==> src/rtl/painel_pkg.sv <==
// Shared types and sizing helpers for the LED matrix scan driver.
package painel_pkg;

  typedef enum logic [1:0] {
    IDLE,
    GAP,
    DRIVE
  } state_t;

  localparam int DEF_COLS = 5;
  localparam int DEF_ROWS = 7;

  // Counter width for n distinct values, never narrower than one bit.
  function automatic int width_of(input int n);
    return (n < 2) ? 1 : $clog2(n);
  endfunction

  function automatic int max3(input int a, input int b, input int c);
    int m;
    m = a;
    if (b > m) m = b;
    if (c > m) m = c;
    return m;
  endfunction

endpackage

==> src/rtl/scan_slot_timer.sv <==
// Loadable down-counter timing one GAP or DRIVE slot; last is high on the
// final cycle of the slot.
module scan_slot_timer #(
  parameter int W = 1
) (
  input  logic         CLK,
  input  logic         RST_N,
  input  logic         clear,
  input  logic         load,
  input  logic [W-1:0] load_val,
  output logic         last
);

  logic [W-1:0] cnt;

  // NOTE: registers are written with non-blocking assignments so every
  // flop samples the values that existed before the clock edge.
  always_ff @(posedge CLK or negedge RST_N) begin
    if (!RST_N) begin
      cnt <= '0;
    end else if (clear) begin
      cnt <= '0;
    end else if (load) begin
      cnt <= load_val;
    end else if (cnt != '0) begin
      cnt <= cnt - 1'b1;
    end
  end

  assign last = (cnt == '0);

endmodule

==> src/rtl/matrix_scan_driver.sv <==
// Double-buffered column-multiplexed LED matrix driver with dead-time gaps.
// Optional brightness PWM on the row outputs: define MATRIX_SCAN_BRIGHTNESS_PWM_EN.
module matrix_scan_driver
  import painel_pkg::*;
#(
  parameter int COLS    = DEF_COLS,
  parameter int ROWS    = DEF_ROWS,
  parameter int DIV     = 2000,
  parameter int GAP_CYC = 16
) (
  input  logic                 CLK,
  input  logic                 RST_N,
  input  logic [COLS*ROWS-1:0] frame_in,
  input  logic                 load,
  input  logic                 enable,
`ifdef MATRIX_SCAN_BRIGHTNESS_PWM_EN
  input  logic [2:0]           brightness,
`endif
  output logic [COLS-1:0]      col_sel,
  output logic [ROWS-1:0]      row_out,
  output logic                 frame_start,
  output logic                 load_ack
);

  localparam int              TW       = width_of(max3(DIV, GAP_CYC, 1));
  localparam int              CW       = width_of(COLS);
  localparam logic [CW-1:0]   LAST_COL = CW'(COLS - 1);
  localparam logic [TW-1:0]   DIV_LD   = TW'(DIV - 1);
  localparam logic [TW-1:0]   GAP_LD   = TW'((GAP_CYC > 0) ? GAP_CYC - 1 : 0);
  localparam logic [COLS-1:0] COL0_SEL = COLS'(1);
  // Every slot opens with a gap unless the gap is configured away.
  localparam state_t          SLOT_ST  = (GAP_CYC > 0) ? GAP : DRIVE;
  localparam logic [TW-1:0]   SLOT_LD  = (GAP_CYC > 0) ? GAP_LD : DIV_LD;

  state_t                 state, state_n;
  logic [CW-1:0]          col, col_n;
  logic [COLS*ROWS-1:0]   staging, shadow, shadow_n;
  logic                   pending;
  logic                   tmr_clear, tmr_load, tmr_last;
  logic [TW-1:0]          tmr_val;
  logic                   boundary, commit, entering_drive, row_gate;
  logic [ROWS-1:0]        row_data;

  scan_slot_timer #(.W(TW)) u_timer (
    .CLK      (CLK),
    .RST_N    (RST_N),
    .clear    (tmr_clear),
    .load     (tmr_load),
    .load_val (tmr_val),
    .last     (tmr_last)
  );

  always_comb begin
    // NOTE: every signal written here gets a default first, so no path
    // through the block can leave one unassigned and infer a latch.
    state_n   = state;
    col_n     = col;
    tmr_clear = 1'b0;
    tmr_load  = 1'b0;
    tmr_val   = DIV_LD;
    if (!enable) begin
      state_n   = IDLE;
      col_n     = '0;
      tmr_clear = 1'b1;
    end else begin
      case (state)
        IDLE: begin
          state_n  = SLOT_ST;
          col_n    = '0;
          tmr_load = 1'b1;
          tmr_val  = SLOT_LD;
        end
        GAP: begin
          if (tmr_last) begin
            state_n  = DRIVE;
            tmr_load = 1'b1;
            tmr_val  = DIV_LD;
          end
        end
        DRIVE: begin
          if (tmr_last) begin
            state_n  = SLOT_ST;
            col_n    = (col == LAST_COL) ? '0 : col + 1'b1;
            tmr_load = 1'b1;
            tmr_val  = SLOT_LD;
          end
        end
        default: begin
          state_n   = IDLE;
          col_n     = '0;
          tmr_clear = 1'b1;
        end
      endcase
    end

    // New frames reach the shadow only while idle or between frames.
    boundary = enable && (state == DRIVE) && tmr_last && (col == LAST_COL);
    commit   = ((state == IDLE) && pending) || (boundary && (pending || load));
    shadow_n = shadow;
    if (commit) shadow_n = load ? frame_in : staging;

    entering_drive = (state_n == DRIVE) && ((state != DRIVE) || tmr_last);
    row_data       = shadow_n[col_n*ROWS +: ROWS];
  end

`ifdef MATRIX_SCAN_BRIGHTNESS_PWM_EN
  logic [2:0] pwm, pwm_n;

  assign pwm_n    = entering_drive ? 3'd0 : pwm + 3'd1;
  assign row_gate = (pwm_n <= brightness);

  always_ff @(posedge CLK or negedge RST_N) begin
    if (!RST_N) pwm <= 3'd0;
    else        pwm <= (state_n == DRIVE) ? pwm_n : 3'd0;
  end
`else
  assign row_gate = 1'b1;
`endif

  always_ff @(posedge CLK or negedge RST_N) begin
    if (!RST_N) begin
      // NOTE: the frame buffers are ordinary flops, not a RAM, so they are
      // reset like the rest of the state and a fresh board shows a dark frame.
      state       <= IDLE;
      col         <= '0;
      staging     <= '0;
      shadow      <= '0;
      pending     <= 1'b0;
      col_sel     <= '0;
      row_out     <= '0;
      frame_start <= 1'b0;
      load_ack    <= 1'b0;
    end else begin
      state    <= state_n;
      col      <= col_n;
      shadow   <= shadow_n;
      load_ack <= commit;
      if (load) staging <= frame_in;
      if (commit)    pending <= 1'b0;
      else if (load) pending <= 1'b1;
      // Outputs follow the state being entered, so they line up with it.
      col_sel     <= (state_n == DRIVE) ? (COL0_SEL << col_n) : '0;
      row_out     <= ((state_n == DRIVE) && row_gate) ? row_data : '0;
      frame_start <= entering_drive && (col_n == '0);
    end
  end

endmodule

==> config.mk <==
export PLATFORM = asap7
export DESIGN_NAME = matrix_scan_driver
export DESIGN_NICKNAME = d
export VERILOG_FILES = /design/src/rtl/painel_pkg.sv /design/src/rtl/scan_slot_timer.sv /design/src/rtl/matrix_scan_driver.sv
export SDC_FILE = /design/constraint.sdc
export NUM_CORES = 1
export LEC_CHECK = 0
export BUFFER_PORTS_ARGS = -buffer_cell BUFx3_ASAP7_75t_R
export CAP_MARGIN = 0
export CORE_MARGIN = 3
export CORE_UTILIZATION = 60
export CORNER = WC
export DETAILED_ROUTE_END_ITERATION = 7
export GPL_ROUTABILITY_DRIVEN = 0
export GPL_TIMING_DRIVEN = 1
export PLACE_DENSITY = 0.88
export SKIP_CTS_REPAIR_TIMING = 1
export SYNTH_ARGS = -nofsm -noshare
export SYNTH_HDL_FRONTEND = slang
export SYNTH_HIERARCHICAL = 1
export SYNTH_MINIMUM_KEEP_SIZE = 0
export SYNTH_SLANG_ARGS = --single-unit
==> constraint.sdc <==
# times in ps, capacitances in fF
create_clock -name CLK -period 1230 [get_ports CLK]
set_input_delay 246 -clock CLK [delete_from_list [all_inputs] [get_ports CLK]]
set_output_delay 246 -clock CLK [all_outputs]
set_load 10 [all_outputs]
[After elaboration in Yosys (flattened, before gate mapping)]
Index checks and enable logic that the tools add are counted.
Storage, ports and cells
  register bits after elaboration: 101
  input bits: 39
  logic and storage cells: 63
Operators by class
  $add $sub $neg: 2
  $mul: 1
  eq/ne operators: 5
  shifts and indexed selects: 2
  mux-type cells: 25
  reductions and logical operators: 18
Operator list (number)
  35-bit two-way mux: 2
  11-bit two-way mux: 5
  35-bit by 7-bit indexed part select with 7-bit output: 1
  11-bit one-hot mux with 2 select lines: 1
  11-bit logical NOT: 1
  11-bit nonzero test: 1
  11-bit by 1-bit subtractor with 11-bit output (second input constant): 1
  3-bit two-way mux: 3
  1-bit logical AND: 7
  7-bit two-way mux: 1
  3-bit by 3-bit multiplier with 6-bit output (second input constant): 1
  1-bit two-way mux: 6
  2-bit two-way mux: 3
  2-bit one-hot mux with 3 select lines: 1
  3-bit one-hot mux with 2 select lines: 1
  5-bit two-way mux: 1
  1-bit by 3-bit left shift with 5-bit output (first input constant): 1
  2-bit == test (second input constant): 2
  3-bit by 1-bit adder with 3-bit output (second input constant): 1
  3-bit == test (second input constant): 1
  3-bit logical NOT: 1
  1-bit logical OR: 3
  3-bit nonzero test: 1
  3-bit OR reduction: 1
  6 further kinds: 6

[Depth between registers and ports, before layout]
Gate-level depths: netlist of run 1.
  depth after elaboration: 9
  gate-level depth with buffers: 14
  mapped depth without buffers: 10

[Hierarchy]
Netlist of run 1, hierarchy kept.
By module, submodules not included
  matrix_scan_driver: times used 1, cells each 412, area each 66.426 um^2, seq. area each 34.117 um^2
  scan_slot_timer: times used 1, cells each 74, area each 10.600 um^2, seq. area each 4.170 um^2

[Worst setup path after synthesis of run 1]
Ideal clock, no wire load.
  kind: input port to flip-flop
  start point: input enable
  end point: register row_out[0]
  data arrival time: 664.8 ps
  required time: 1194.5 ps
  path slack: 529.7 ps
  cell stages on the path: 12
  buffers on the path: 4
  cells stage by stage: BUFx2 > INVx2 > OR3x1 > BUFx2 > OA21x2 > INVx6 > BUFx12f > BUFx4f > AND2x2 > OA21x2 > AO211x2 > AO22x1
On the way
  word-level cells in the longest chain between the ends: 8
RTL lines
  start, declared: RTL line matrix_scan_driver.sv:15  | input logic enable,
  parallel branches: the longest is 7 deep, another holds 3-bit by 3-bit multiplier with 6-bit output
  7-bit two-way mux (*): RTL line matrix_scan_driver.sv:143  | row_out <= ((state_n == DRIVE) && row_gate) ? row_data : '0;
  end signal, assigned: RTL line matrix_scan_driver.sv:143
  end, declared: RTL line matrix_scan_driver.sv:20  | output logic [ROWS-1:0] row_out,
Every way passes the cells marked *.
A chain may end at the register's enable or synchronous reset.

[Final worst setup path of run 1]
  start point: register u_timer.cnt[0]
  end point: register row_out[5]
On the way
  word-level cells in the longest chain between the ends: 8
RTL lines
  start, declared: RTL line scan_slot_timer.sv:14  | logic [W-1:0] cnt;
  start signal, assigned: RTL line scan_slot_timer.sv:24  | cnt <= load_val;
  start signal, assigned: RTL line scan_slot_timer.sv:26  | cnt <= cnt - 1'b1;
  11-bit logical NOT: RTL line scan_slot_timer.sv:30  | assign last = (cnt == '0);
  net tmr_last: RTL line matrix_scan_driver.sv:39  | logic tmr_clear, tmr_load, tmr_last;
  1-bit logical AND (2 in series): RTL line matrix_scan_driver.sv:97  | boundary = enable && (state == DRIVE) && tmr_last && (col == LAST_COL);
  1-bit logical AND: RTL line matrix_scan_driver.sv:98  | commit = ((state == IDLE) && pending) || (boundary && (pending || load));
  1-bit logical OR: RTL line matrix_scan_driver.sv:98
  35-bit two-way mux: RTL line matrix_scan_driver.sv:100  | if (commit) shadow_n = load ? frame_in : staging;
  net shadow_n[12]: RTL line matrix_scan_driver.sv:37  | logic [COLS*ROWS-1:0] staging, shadow, shadow_n;
  35-bit by 7-bit indexed part select with 7-bit output: RTL line matrix_scan_driver.sv:103  | row_data = shadow_n[col_n*ROWS +: ROWS];
  7-bit two-way mux: RTL line matrix_scan_driver.sv:143
The timed path passes the listed nets, and every way through them passes these cells.

==> metrics.cfg, run 1 <==
[place]
dp_hpwl_um=1040
place_inst=686
io_buffers=52

[synth]
ys_types=40
syn_avg_cell_area_um2=0.158
yosysSeqAreaShare_pct=49.7
syn-cell-area_um2=77.0
ys_ff_latch=101
ys_warn_count=33
netlist_instances=486

[final_layout]
multi_input_area_um2=32.6
final_cells=699
fin_nets=654
antenna_cells=0
final_common_cell=TIEHIx1
fill_cells=617
layout-drive-gt1-share_pct=34.2
ff_latch_area_um2=38.3
area_growth_pct=11.7
final_cell_mix=TIEHIx1, DFFASRHQNx1, OA21x2

[setup_path]
crit_fanout=53
crit_type=flip-flop to flip-flop
worstSetupEndpointType=flip-flop
start_kind=flip-flop
reg2reg_depth=10
cp.required_ps=1319
crit_arrival_ps=892

[global_route]
use_m2_pct=12.2
grt_max_degree=64
grt_pass1_vias=4485
globalRoutem3Util_pct=11.1
track_usage_pct=5.54
grt_overflow=0
top_usage_layer=M2
grt.m4_usage_pct=1.56
grt_pass1_wl_um=2210

[drt]
via_per_inst=6.89
vias=4818
wl_um=1390
first_pass_iters=4
drt_iter0_markers=139
wl_per_cell_um=1.99
route.antenna.remaining_nets=0
remaining_drc_errors=0

[sta]
finalHoldViolations=0
slew_viol_final=0
final.setup.tns_ps=0
worstMarginPinSlew_ps=264
max_freq_ghz=1.25
clock_skew_ps=6.89
finalCritPeriodShare_pct=65.3
slew_headroom_pct=17.5
rsz0062_at_grt=false
min_period_ps=803
finalSetupViolCount=0

[power_and_ir_drop]
power_leakage_nw=759
ir_worst_vdd_mv=1.90
p_per_area_nw_per_um2=3280

[floorplanning]
rows=41
dieArea_um2=300
dieHeight_um=17.3
die_x_um=17.3
core_area_um2=125
boundaryPins=53
start_util_pct=61.7

[clock_tree]
clk_latency_ps=95
clock-sinks=101
cts_buffers=9
clk_pin_slew_worst_paths_ps=40
cts_tree=built
h-tree-depth=3
root_buffer=BUFx4
clockBufferDepth=2

[min_path]
hp-class=flip-flop to flip-flop
min_path_cells=2

[run_status]
status=completed

[job]
maxCapViolations=0

==> report_power, final <==
part	total [mW]	switching [mW]	internal, mW
combinational	0.136	0.0663	0.0694
clock	0.0375	0.0233	0.0142
sequential	0.109	0.0136	0.0950
total	0.283	0.103	0.179
==> metrics by stage <==
step	cell area [µm²]	worst slack, ps	power (mW)	utilization [%]	hold slack, ps
5_1_grt	86.1	397	0.293	68.9	97.6
3_5_place_dp	84.7	420	0.246	67.8	95.8
4_1_cts	86.1	430	0.283	68.9	94.7
6_report	86.1	427	0.283	68.9	95.0
2_1_floorplan	81.6	530	0.242	-	92.5
3_3_place_gp	84.7	432	0.242	67.8	94.8
==> path summary, 6_finish.rpt <==
kind | startpoint | endpoint | slack, ps
max reg2reg | u_timer/cnt[0]$_DFFE_PN0P_ | row_out[5]$_DFF_PN0_ | 427
max | u_timer/cnt[0]$_DFFE_PN0P_ | row_out[5]$_DFF_PN0_ | 427
min in group asynchronous | RST_N | staging[23]$_DFF_PN0_ | 190
max in group asynchronous | RST_N | u_timer/cnt[7]$_DFFE_PN0P_ | 806
min | staging[4]$_DFF_PN0_ | staging[4]$_DFF_PN0_ | 95
min reg2reg | staging[4]$_DFF_PN0_ | staging[4]$_DFF_PN0_ | 95
==> critical path: stages, from the launching register on <==
cell and delay, ps:
DFFASRHQNx1 121, AND4x2 85, AND3x1 86, AND4x1 127, NAND2x2 62, OA21x2 69, INVx6 59, NOR2x1 34
AO21x2 46, AO221x1 45, OA211x2 49
==> synth_stat cells <==
cell type / n / area [µm²]
DFFASRHQNx1: 101 / 38.3
OA21x2: 56 / 5.72
NAND2x1: 55 / 4.81
INVx1: 36 / 1.57
NOR2x1: 35 / 3.06
AO21x1: 30 / 2.62
AND2x2: 24 / 2.10
BUFx2: 24 / 1.75
AO211x2: 12 / 2.80
AND3x1: 10 / 0.875
AO21x2: 10 / 1.02
BUFx6f: 9 / 1.31
OA31x2: 8 / 1.75
OR2x2: 7 / 0.612
AOI21x1: 6 / 0.700
OR3x1: 6 / 0.525
XOR2x2: 5 / 0.802
AND4x1: 4 / 0.408
AO221x1: 4 / 0.583
AO22x1: 4 / 0.525
AO33x2: 4 / 0.583
BUFx3: 4 / 0.350
OA211x2: 4 / 0.467
AO22x2: 3 / 0.437
AOI211x1: 3 / 0.525
AND4x2: 2 / 0.233
AND5x1: 2 / 0.233
BUFx12f: 2 / 0.525
INVx2: 2 / 0.117
NAND2x2: 2 / 0.292
NAND3x1: 2 / 0.321
TIEHIx1: 2 / 0.0875
AO31x2: 1 / 0.233
BUFx4f: 1 / 0.117
INVx6: 1 / 0.117
INVx8: 1 / 0.146
OA33x2: 1 / 0.146
OAI21x1: 1 / 0.117
OR4x1: 1 / 0.102
TIELOx1: 1 / 0.0437
==> metal layers <==
metal	wire [µm]	share of wire [%]
M2	479	34
M3	713	51
M4	131	9.4
M5	69	4.9
M6	0	0
M7	0	0
==> final cells by class <==
cell class / instances / area share [%]
Inverter: 40 / 2.30
Tap cell: 82 / 2.78
Tie cell: 107 / 5.44
Clock inverter: 3 / 0.322
Sequential cell: 101 / 44.5
Multi-Input combinational cell: 302 / 37.9
Timing Repair Buffer: 54 / 5.47
Clock buffer: 10 / 1.30
==> registers in the layout, indices dropped and copies added (netlist names) <==
signal and cells:
staging 35, state 2, load_ack 1, col_sel 5, row_out 7, frame_start 1, u_timer/cnt 11, col 3
pending 1, shadow 35
==> logic make-up after synthesis <==
group | Yosys count | synth area share, %
AO/OA/AOI/OAI | 147 | 23.7
XOR/XNOR | 5 | 1.04
buffers and inverters | 80 | 7.80
flip-flops | 101 | 49.7
other | 3 | 0.170
AND/OR/NAND/NOR | 150 | 17.6
Power figures use the tool's default switching activity.
==> run 2, diff against run 1 <==
- clock period: 1230 -> 780 ps (I/O delays scaled with it)
==> run 2 against run 1 <==
Net effect: combinational power is 59% higher; clock-buffer cell count is 2 higher; maximum frequency is 9.0% higher; critical path depth stayed put; clock skew is 0.20 ps higher; non-clock buffer count is 2 higher; global-route usage hardly changed; setup slack worse by 380 ps; utilization is 0.77 points higher; sequential power is 57% higher; hold slack worse by 9.4 ps; first-iteration DRC count is 44% higher; critical path type unchanged.
==> metrics.cfg, run 2 (synthesized netlist as in run 1, its figures left out) <==
[run_status]
status=completed

[drt]
route.antenna.remaining_nets=0  ; unchanged
wl_per_cell_um=1.96  ; -1.5%
via_per_inst=6.69  ; -2.9%
first_pass_iters=4  ; unchanged
drt_iter0_markers=200  ; +44%
wl_um=1380  ; -0.79%
vias=4710  ; -2.2%
remaining_drc_errors=0  ; unchanged

[sta]
final.setup.tns_ps=0  ; unchanged
finalCritPeriodShare_pct=94.4  ; +29 points
finalHoldViolations=0  ; unchanged
worstMarginPinSlew_ps=253  ; -10.7 ps
slew_headroom_pct=20.8  ; +3.4 points
clock_skew_ps=7.09  ; +0.200 ps
min_period_ps=736  ; -66.3 ps
finalSetupViolCount=0  ; unchanged
rsz0062_at_grt=false
slew_viol_final=0  ; unchanged
worst_slack_ps=43.6  ; -384 ps
max_freq_ghz=1.36  ; +9.0%

[min_path]
hp-class=input pin to flip-flop
min_path_cells=2  ; unchanged
hold_path_end=staging[10]$_DFF_PN0_
hp-start=frame_in[10]

[setup_path]
reg2reg_depth=10  ; unchanged
crit_arrival_ps=805  ; -87 ps
crit_slowest_cell=DFFASRHQNx1
crit_top_cell=OA21x2
path_cells=AND4x2 -> AND3x1 -> AND4x1 -> NAND2x2 -> OA21x2 -> INVx6 -> AND2x2 -> OA21x2 -> AO211x2 -> AO22x1
r2r_start=u_timer/cnt[0]$_DFFE_PN0P_
crit_fanout=53  ; unchanged
critPathMaxStageDelay_ps=123  ; -4 ps
start_kind=flip-flop
worstSetupEndpointType=flip-flop
reg2reg_to=row_out[0]$_DFF_PN0_
crit_type=flip-flop to flip-flop
cp.required_ps=849  ; -470 ps
regToRegSetupSlack_ps=44  ; -384 ps

[place]
placed_area_um2=84.9  ; +0.24%
io_buffers=52  ; unchanged
dp_hpwl_um=1020  ; -1.7%
place_ws_ps=55.3  ; -365 ps

[final_layout]
final_common_cell=TIEHIx1
fill_cells=594  ; -3.7%
finalInstanceArea_um2=87.0  ; +1.1%
largestRegisters=shadow (35), staging (35), u_timer/cnt (11)
area_growth_pct=13.0
antenna_cells=0  ; unchanged
fin_nets=656  ; +0.31%
final_cell_mix=TIEHIx1, DFFASRHQNx1, OA21x2
layout-drive-gt1-share_pct=34.7  ; +0.53 points

[floorplanning]
core_area_um2=125  ; unchanged
dieArea_um2=300  ; unchanged
boundaryPins=53  ; unchanged
dieHeight_um=17.3  ; unchanged
die_x_um=17.3  ; unchanged
start_util_pct=61.7  ; unchanged
rows=41  ; unchanged

[power_and_ir_drop]
power_leakage_nw=775  ; +2.1%
total_power_mw=0.459  ; +63%
ir_worst_vdd_mv=3.11  ; +64%
p_per_area_nw_per_um2=5280  ; +61%

[clock_tree]
cts_buffers=9  ; unchanged
clk_pin_slew_worst_paths_ps=45  ; +5 ps
clock-sinks=101  ; unchanged
cts_tree=built
clk_latency_ps=97  ; +2 ps
clockBufferDepth=2  ; unchanged
h-tree-depth=3  ; unchanged
root_buffer=BUFx4

[global_route]
track_usage_pct=5.55  ; about the same
grt.m4_usage_pct=1.63  ; +0.065 points
grt_pass1_vias=4492  ; +0.16%
top_usage_layer=M2
use_m2_pct=12.2  ; +0.035 points
grt_overflow=0  ; unchanged
globalRoutem3Util_pct=11.3  ; +0.20 points
grt_pass1_wl_um=2220  ; +0.63%
grt_max_degree=70  ; +9.4%

[job]
maxCapViolations=0  ; unchanged

## run 2: cell type report
type	count	area [µm²]	area share (%)
Clock inverter	4	0.656	0.754
Multi-Input combinational cell	302	32.6	37.5
Tie cell	107	4.68	5.38
Sequential cell	101	38.3	44.0
Inverter	40	1.98	2.28
Clock buffer	12	1.50	1.73
Tap cell	82	2.39	2.75
Timing Repair Buffer	56	4.91	5.65
## run 2: worst max-delay path, delay by kind of cell (launching register included)
family	cells	cell delay [ps]
buffers and inverters	1	60
DFF	1	123
AOI/OAI and AO/OA	4	161
and+or+nand+nor	5	348
## run 2: power breakdown
| part | total, mW | switching, mW | leakage (nW) | internal [mW] |
|---|---|---|---|---|
| Sequential | 0.171 | 0.0216 | 234 | 0.150 |
| Combinational | 0.216 | 0.105 | 507 | 0.110 |
| Clock | 0.0722 | 0.0410 | 34.3 | 0.0311 |
| Total | 0.459 | 0.168 | 775 | 0.291 |
## run 2: through the flow
step           hold WS [ps]  instances  utilization (%)
2_1_floorplan          92.5        590                -
5_1_grt                78.7        704             69.6
3_5_place_dp           95.0        688             67.9
6_report               85.6        704             69.6
4_1_cts                84.1        704             69.6
3_3_place_gp           94.8        688             67.9
## run 2: worst max-delay path by stage
| stage | start | end | slack (ps) | depth (start not counted) |
|---|---|---|---|---|
| 6_report | u_timer/cnt[0]$_DFFE_PN0P_ | row_out[0]$_DFF_PN0_ | 44 | 10 |
| 5_1_grt | u_timer/cnt[0]$_DFFE_PN0P_ | row_out[0]$_DFF_PN0_ | 19 | 10 |
| 4_1_cts | u_timer/cnt[0]$_DFFE_PN0P_ | row_out[1]$_DFF_PN0_ | 47 | 10 |
| 3_5_place_dp | u_timer/cnt[0]$_DFFE_PN0P_ | row_out[1]$_DFF_PN0_ | 55 | 10 |
| 3_3_place_gp | u_timer/cnt[0]$_DFFE_PN0P_ | row_out[2]$_DFF_PN0_ | 79 | 10 |
| 2_1_floorplan | u_timer/cnt[0]$_DFFE_PN0P_ | row_out[0]$_DFF_PN0_ | 99 | 14 |
## run 2: routing by layer
| metal | part of all wire [%] | wire [µm] |
|---|---|---|
| M2 | 35 | 485 |
| M3 | 50 | 690 |
| M4 | 10 | 138 |
| M5 | 4.9 | 68 |
| M6 | 0 | 0 |
| M7 | 0 | 0 |
==> run 3, diff against run 2 <==
- CORE_ASPECT_RATIO: unset -> 1.25
==> run 3 against run 2 <==
Net effect: register-to-register slack lost 2 ps; largest power group unchanged; critical path depth stayed put; first-iteration DRC count shrank 21%; setup slack worse by 2.4 ps; routed wire length shrank 0.58%.
==> metrics.cfg, run 3 (synthesized netlist as in run 1, its figures left out) <==
[drt]
wl_per_cell_um=1.93  ; -2.0%
wl_um=1380  ; -0.58%
drt_iter0_markers=158  ; -21%
vias=4806  ; +2.0%
first_pass_iters=4  ; unchanged
via_per_inst=6.73  ; +0.61%
remaining_drc_errors=0  ; unchanged
route.antenna.remaining_nets=0  ; unchanged

[place]
placed_area_um2=85.2  ; +0.38%
dp_hpwl_um=1030  ; +0.50%
place_inst=698  ; +1.5%
io_buffers=52  ; unchanged

[global_route]
globalRoutem3Util_pct=11.4  ; +0.15 points
use_m2_pct=11.7  ; -0.52 points
grt_overflow=0  ; unchanged
grt_pass1_vias=4407  ; -1.9%
top_usage_layer=M2
grt_pass1_wl_um=2220  ; -0.13%
track_usage_pct=5.53  ; -0.012 points
grt.m4_usage_pct=1.92  ; +0.29 points
grt_max_degree=67  ; -4.3%

[clock_tree]
cts_tree=built
cts_buffers=9  ; unchanged
clock-sinks=101  ; unchanged
clk_latency_ps=100  ; +4 ps
clk_pin_slew_worst_paths_ps=50  ; +5 ps
root_buffer=BUFx4
clockBufferDepth=2  ; unchanged
h-tree-depth=3  ; unchanged

[setup_path]
cp_num_buf_inv=1  ; unchanged
r2r_start=u_timer/cnt[0]$_DFFE_PN0P_
worstSetupEndpointType=flip-flop
cp.depth=10  ; unchanged
crit_fanout=53  ; unchanged
crit_type=flip-flop to flip-flop
reg2reg_to=row_out[1]$_DFF_PN0_
crit_slowest_cell=DFFASRHQNx1
start_kind=flip-flop
reg2reg_depth=10  ; unchanged
crit_start=u_timer/cnt[0]$_DFFE_PN0P_
cp.required_ps=851  ; +2 ps
crit_top_cell=OA21x2
path_cells=AND4x2 -> AND3x1 -> AND4x1 -> NAND2x2 -> OA21x2 -> INVx6 -> OR2x2 -> OA21x2 -> AO22x1 -> OA211x2
critPathMaxStageDelay_ps=121  ; -2 ps
endpoint=row_out[1]$_DFF_PN0_
regToRegSetupSlack_ps=41  ; -2 ps
critPathTopFamily=simple AND/OR/NAND/NOR gates
crit_arrival_ps=810  ; +4 ps

[power_and_ir_drop]
ir_worst_vdd_mv=2.32  ; -25%
p_per_area_nw_per_um2=5200  ; -1.4%
total_power_mw=0.455  ; -1.1%
power_leakage_nw=771  ; -0.52%

[final_layout]
area_growth_pct=13.4
final_cell_mix=TIEHIx1, DFFASRHQNx1, OA21x2
post-route-util_pct=69.7  ; about the same
fin_nets=656  ; unchanged
fill_cells=573  ; -3.5%
final_cells=714  ; +1.4%
layout-drive-gt1-share_pct=34.7  ; unchanged
finalInstanceArea_um2=87.4  ; +0.40%
final_common_cell=TIEHIx1
largestRegisters=shadow (35), staging (35), u_timer/cnt (11)
antenna_cells=0  ; unchanged

[floorplanning]
dieArea_um2=301  ; +0.29%
rows=46  ; +12%
dieHeight_um=18.7  ; +7.7%
die_x_um=16.1  ; -6.9%
core_area_um2=125  ; +0.38%
start_util_pct=61.4  ; -0.24 points
boundaryPins=53  ; unchanged

[sta]
min_period_ps=739  ; +2.37 ps
clock_skew_ps=8.86  ; +1.77 ps
max_freq_ghz=1.35  ; -0.32%
slew_viol_final=0  ; unchanged
finalHoldViolations=0  ; unchanged
worstMarginPinSlew_ps=258  ; +4.51 ps
finalSetupViolCount=0  ; unchanged
rsz0062_at_grt=false
final.setup.tns_ps=0  ; unchanged
finalCritPeriodShare_pct=94.7  ; +0.30 points
slew_headroom_pct=19.4  ; -1.4 points

[run_status]
status=completed

[min_path]
hp-class=input pin to asynchronous set/reset pin

[job]
maxCapViolations=0  ; unchanged

## run 3: worst register-to-register path, stage by stage (launching register included)
cell,delay (ps)
DFFASRHQNx1,121
AND4x2,84
AND3x1,85
AND4x1,82
NAND2x2,41
OA21x2,65
INVx6,61
OR2x2,69
OA21x2,33
AO22x1,32
OA211x2,38
## run 3: metal layers
metal	vias to the layer above	routed length, µm
M1	1776	-
M7	-	0
M2	2716	476
M3	277	718
M5	0	58
M4	37	121
M6	0	0
## run 3: worst min path at each step
stage / start / end / slack [ps] / depth (start not counted)
floorplan: staging[1]$_DFF_PN0_ / staging[1]$_DFF_PN0_ / 92 / 2
global placement: staging[34]$_DFF_PN0_ / staging[34]$_DFF_PN0_ / 94 / 2
detailed placement: staging[31]$_DFF_PN0_ / staging[31]$_DFF_PN0_ / 96 / 2
CTS: RST_N / staging[4]$_DFF_PN0_ / 77 / 1
global route: RST_N / staging[4]$_DFF_PN0_ / 69 / 1
finish: RST_N / staging[4]$_DFF_PN0_ / 69 / 1
## run 3: layout make-up
type                       count  area, µm²  share of cell area [%]
sequential                   101       38.3                    43.8
multi-input combinational    302       32.6                    37.3
timing repair buffer          56       4.94                    5.66
tie                          107       4.68                    5.36
tap                           92       2.68                    3.07
inverter                      40       1.98                    2.27
clock buffer                  10       1.09                    1.25
clock inverter                 6       1.09                    1.25
## run 3: power by group
group	leakage (nW)	switching (mW)	total, mW	internal (mW)
Sequential	234	0.0214	0.171	0.150
Combinational	508	0.105	0.216	0.110
Clock	29.6	0.0433	0.0676	0.0243
## run 3: per-stage QoR
stage / hold WS, ps / worst slack (ps)
after floorplan: 92.5 / 99.1
after global placement: 94.3 / 72.1
after detailed placement: 96.0 / 62.4
after CTS: 77.0 / 54.7
after global routing: 68.9 / 17.7
final: 69.5 / 41.2
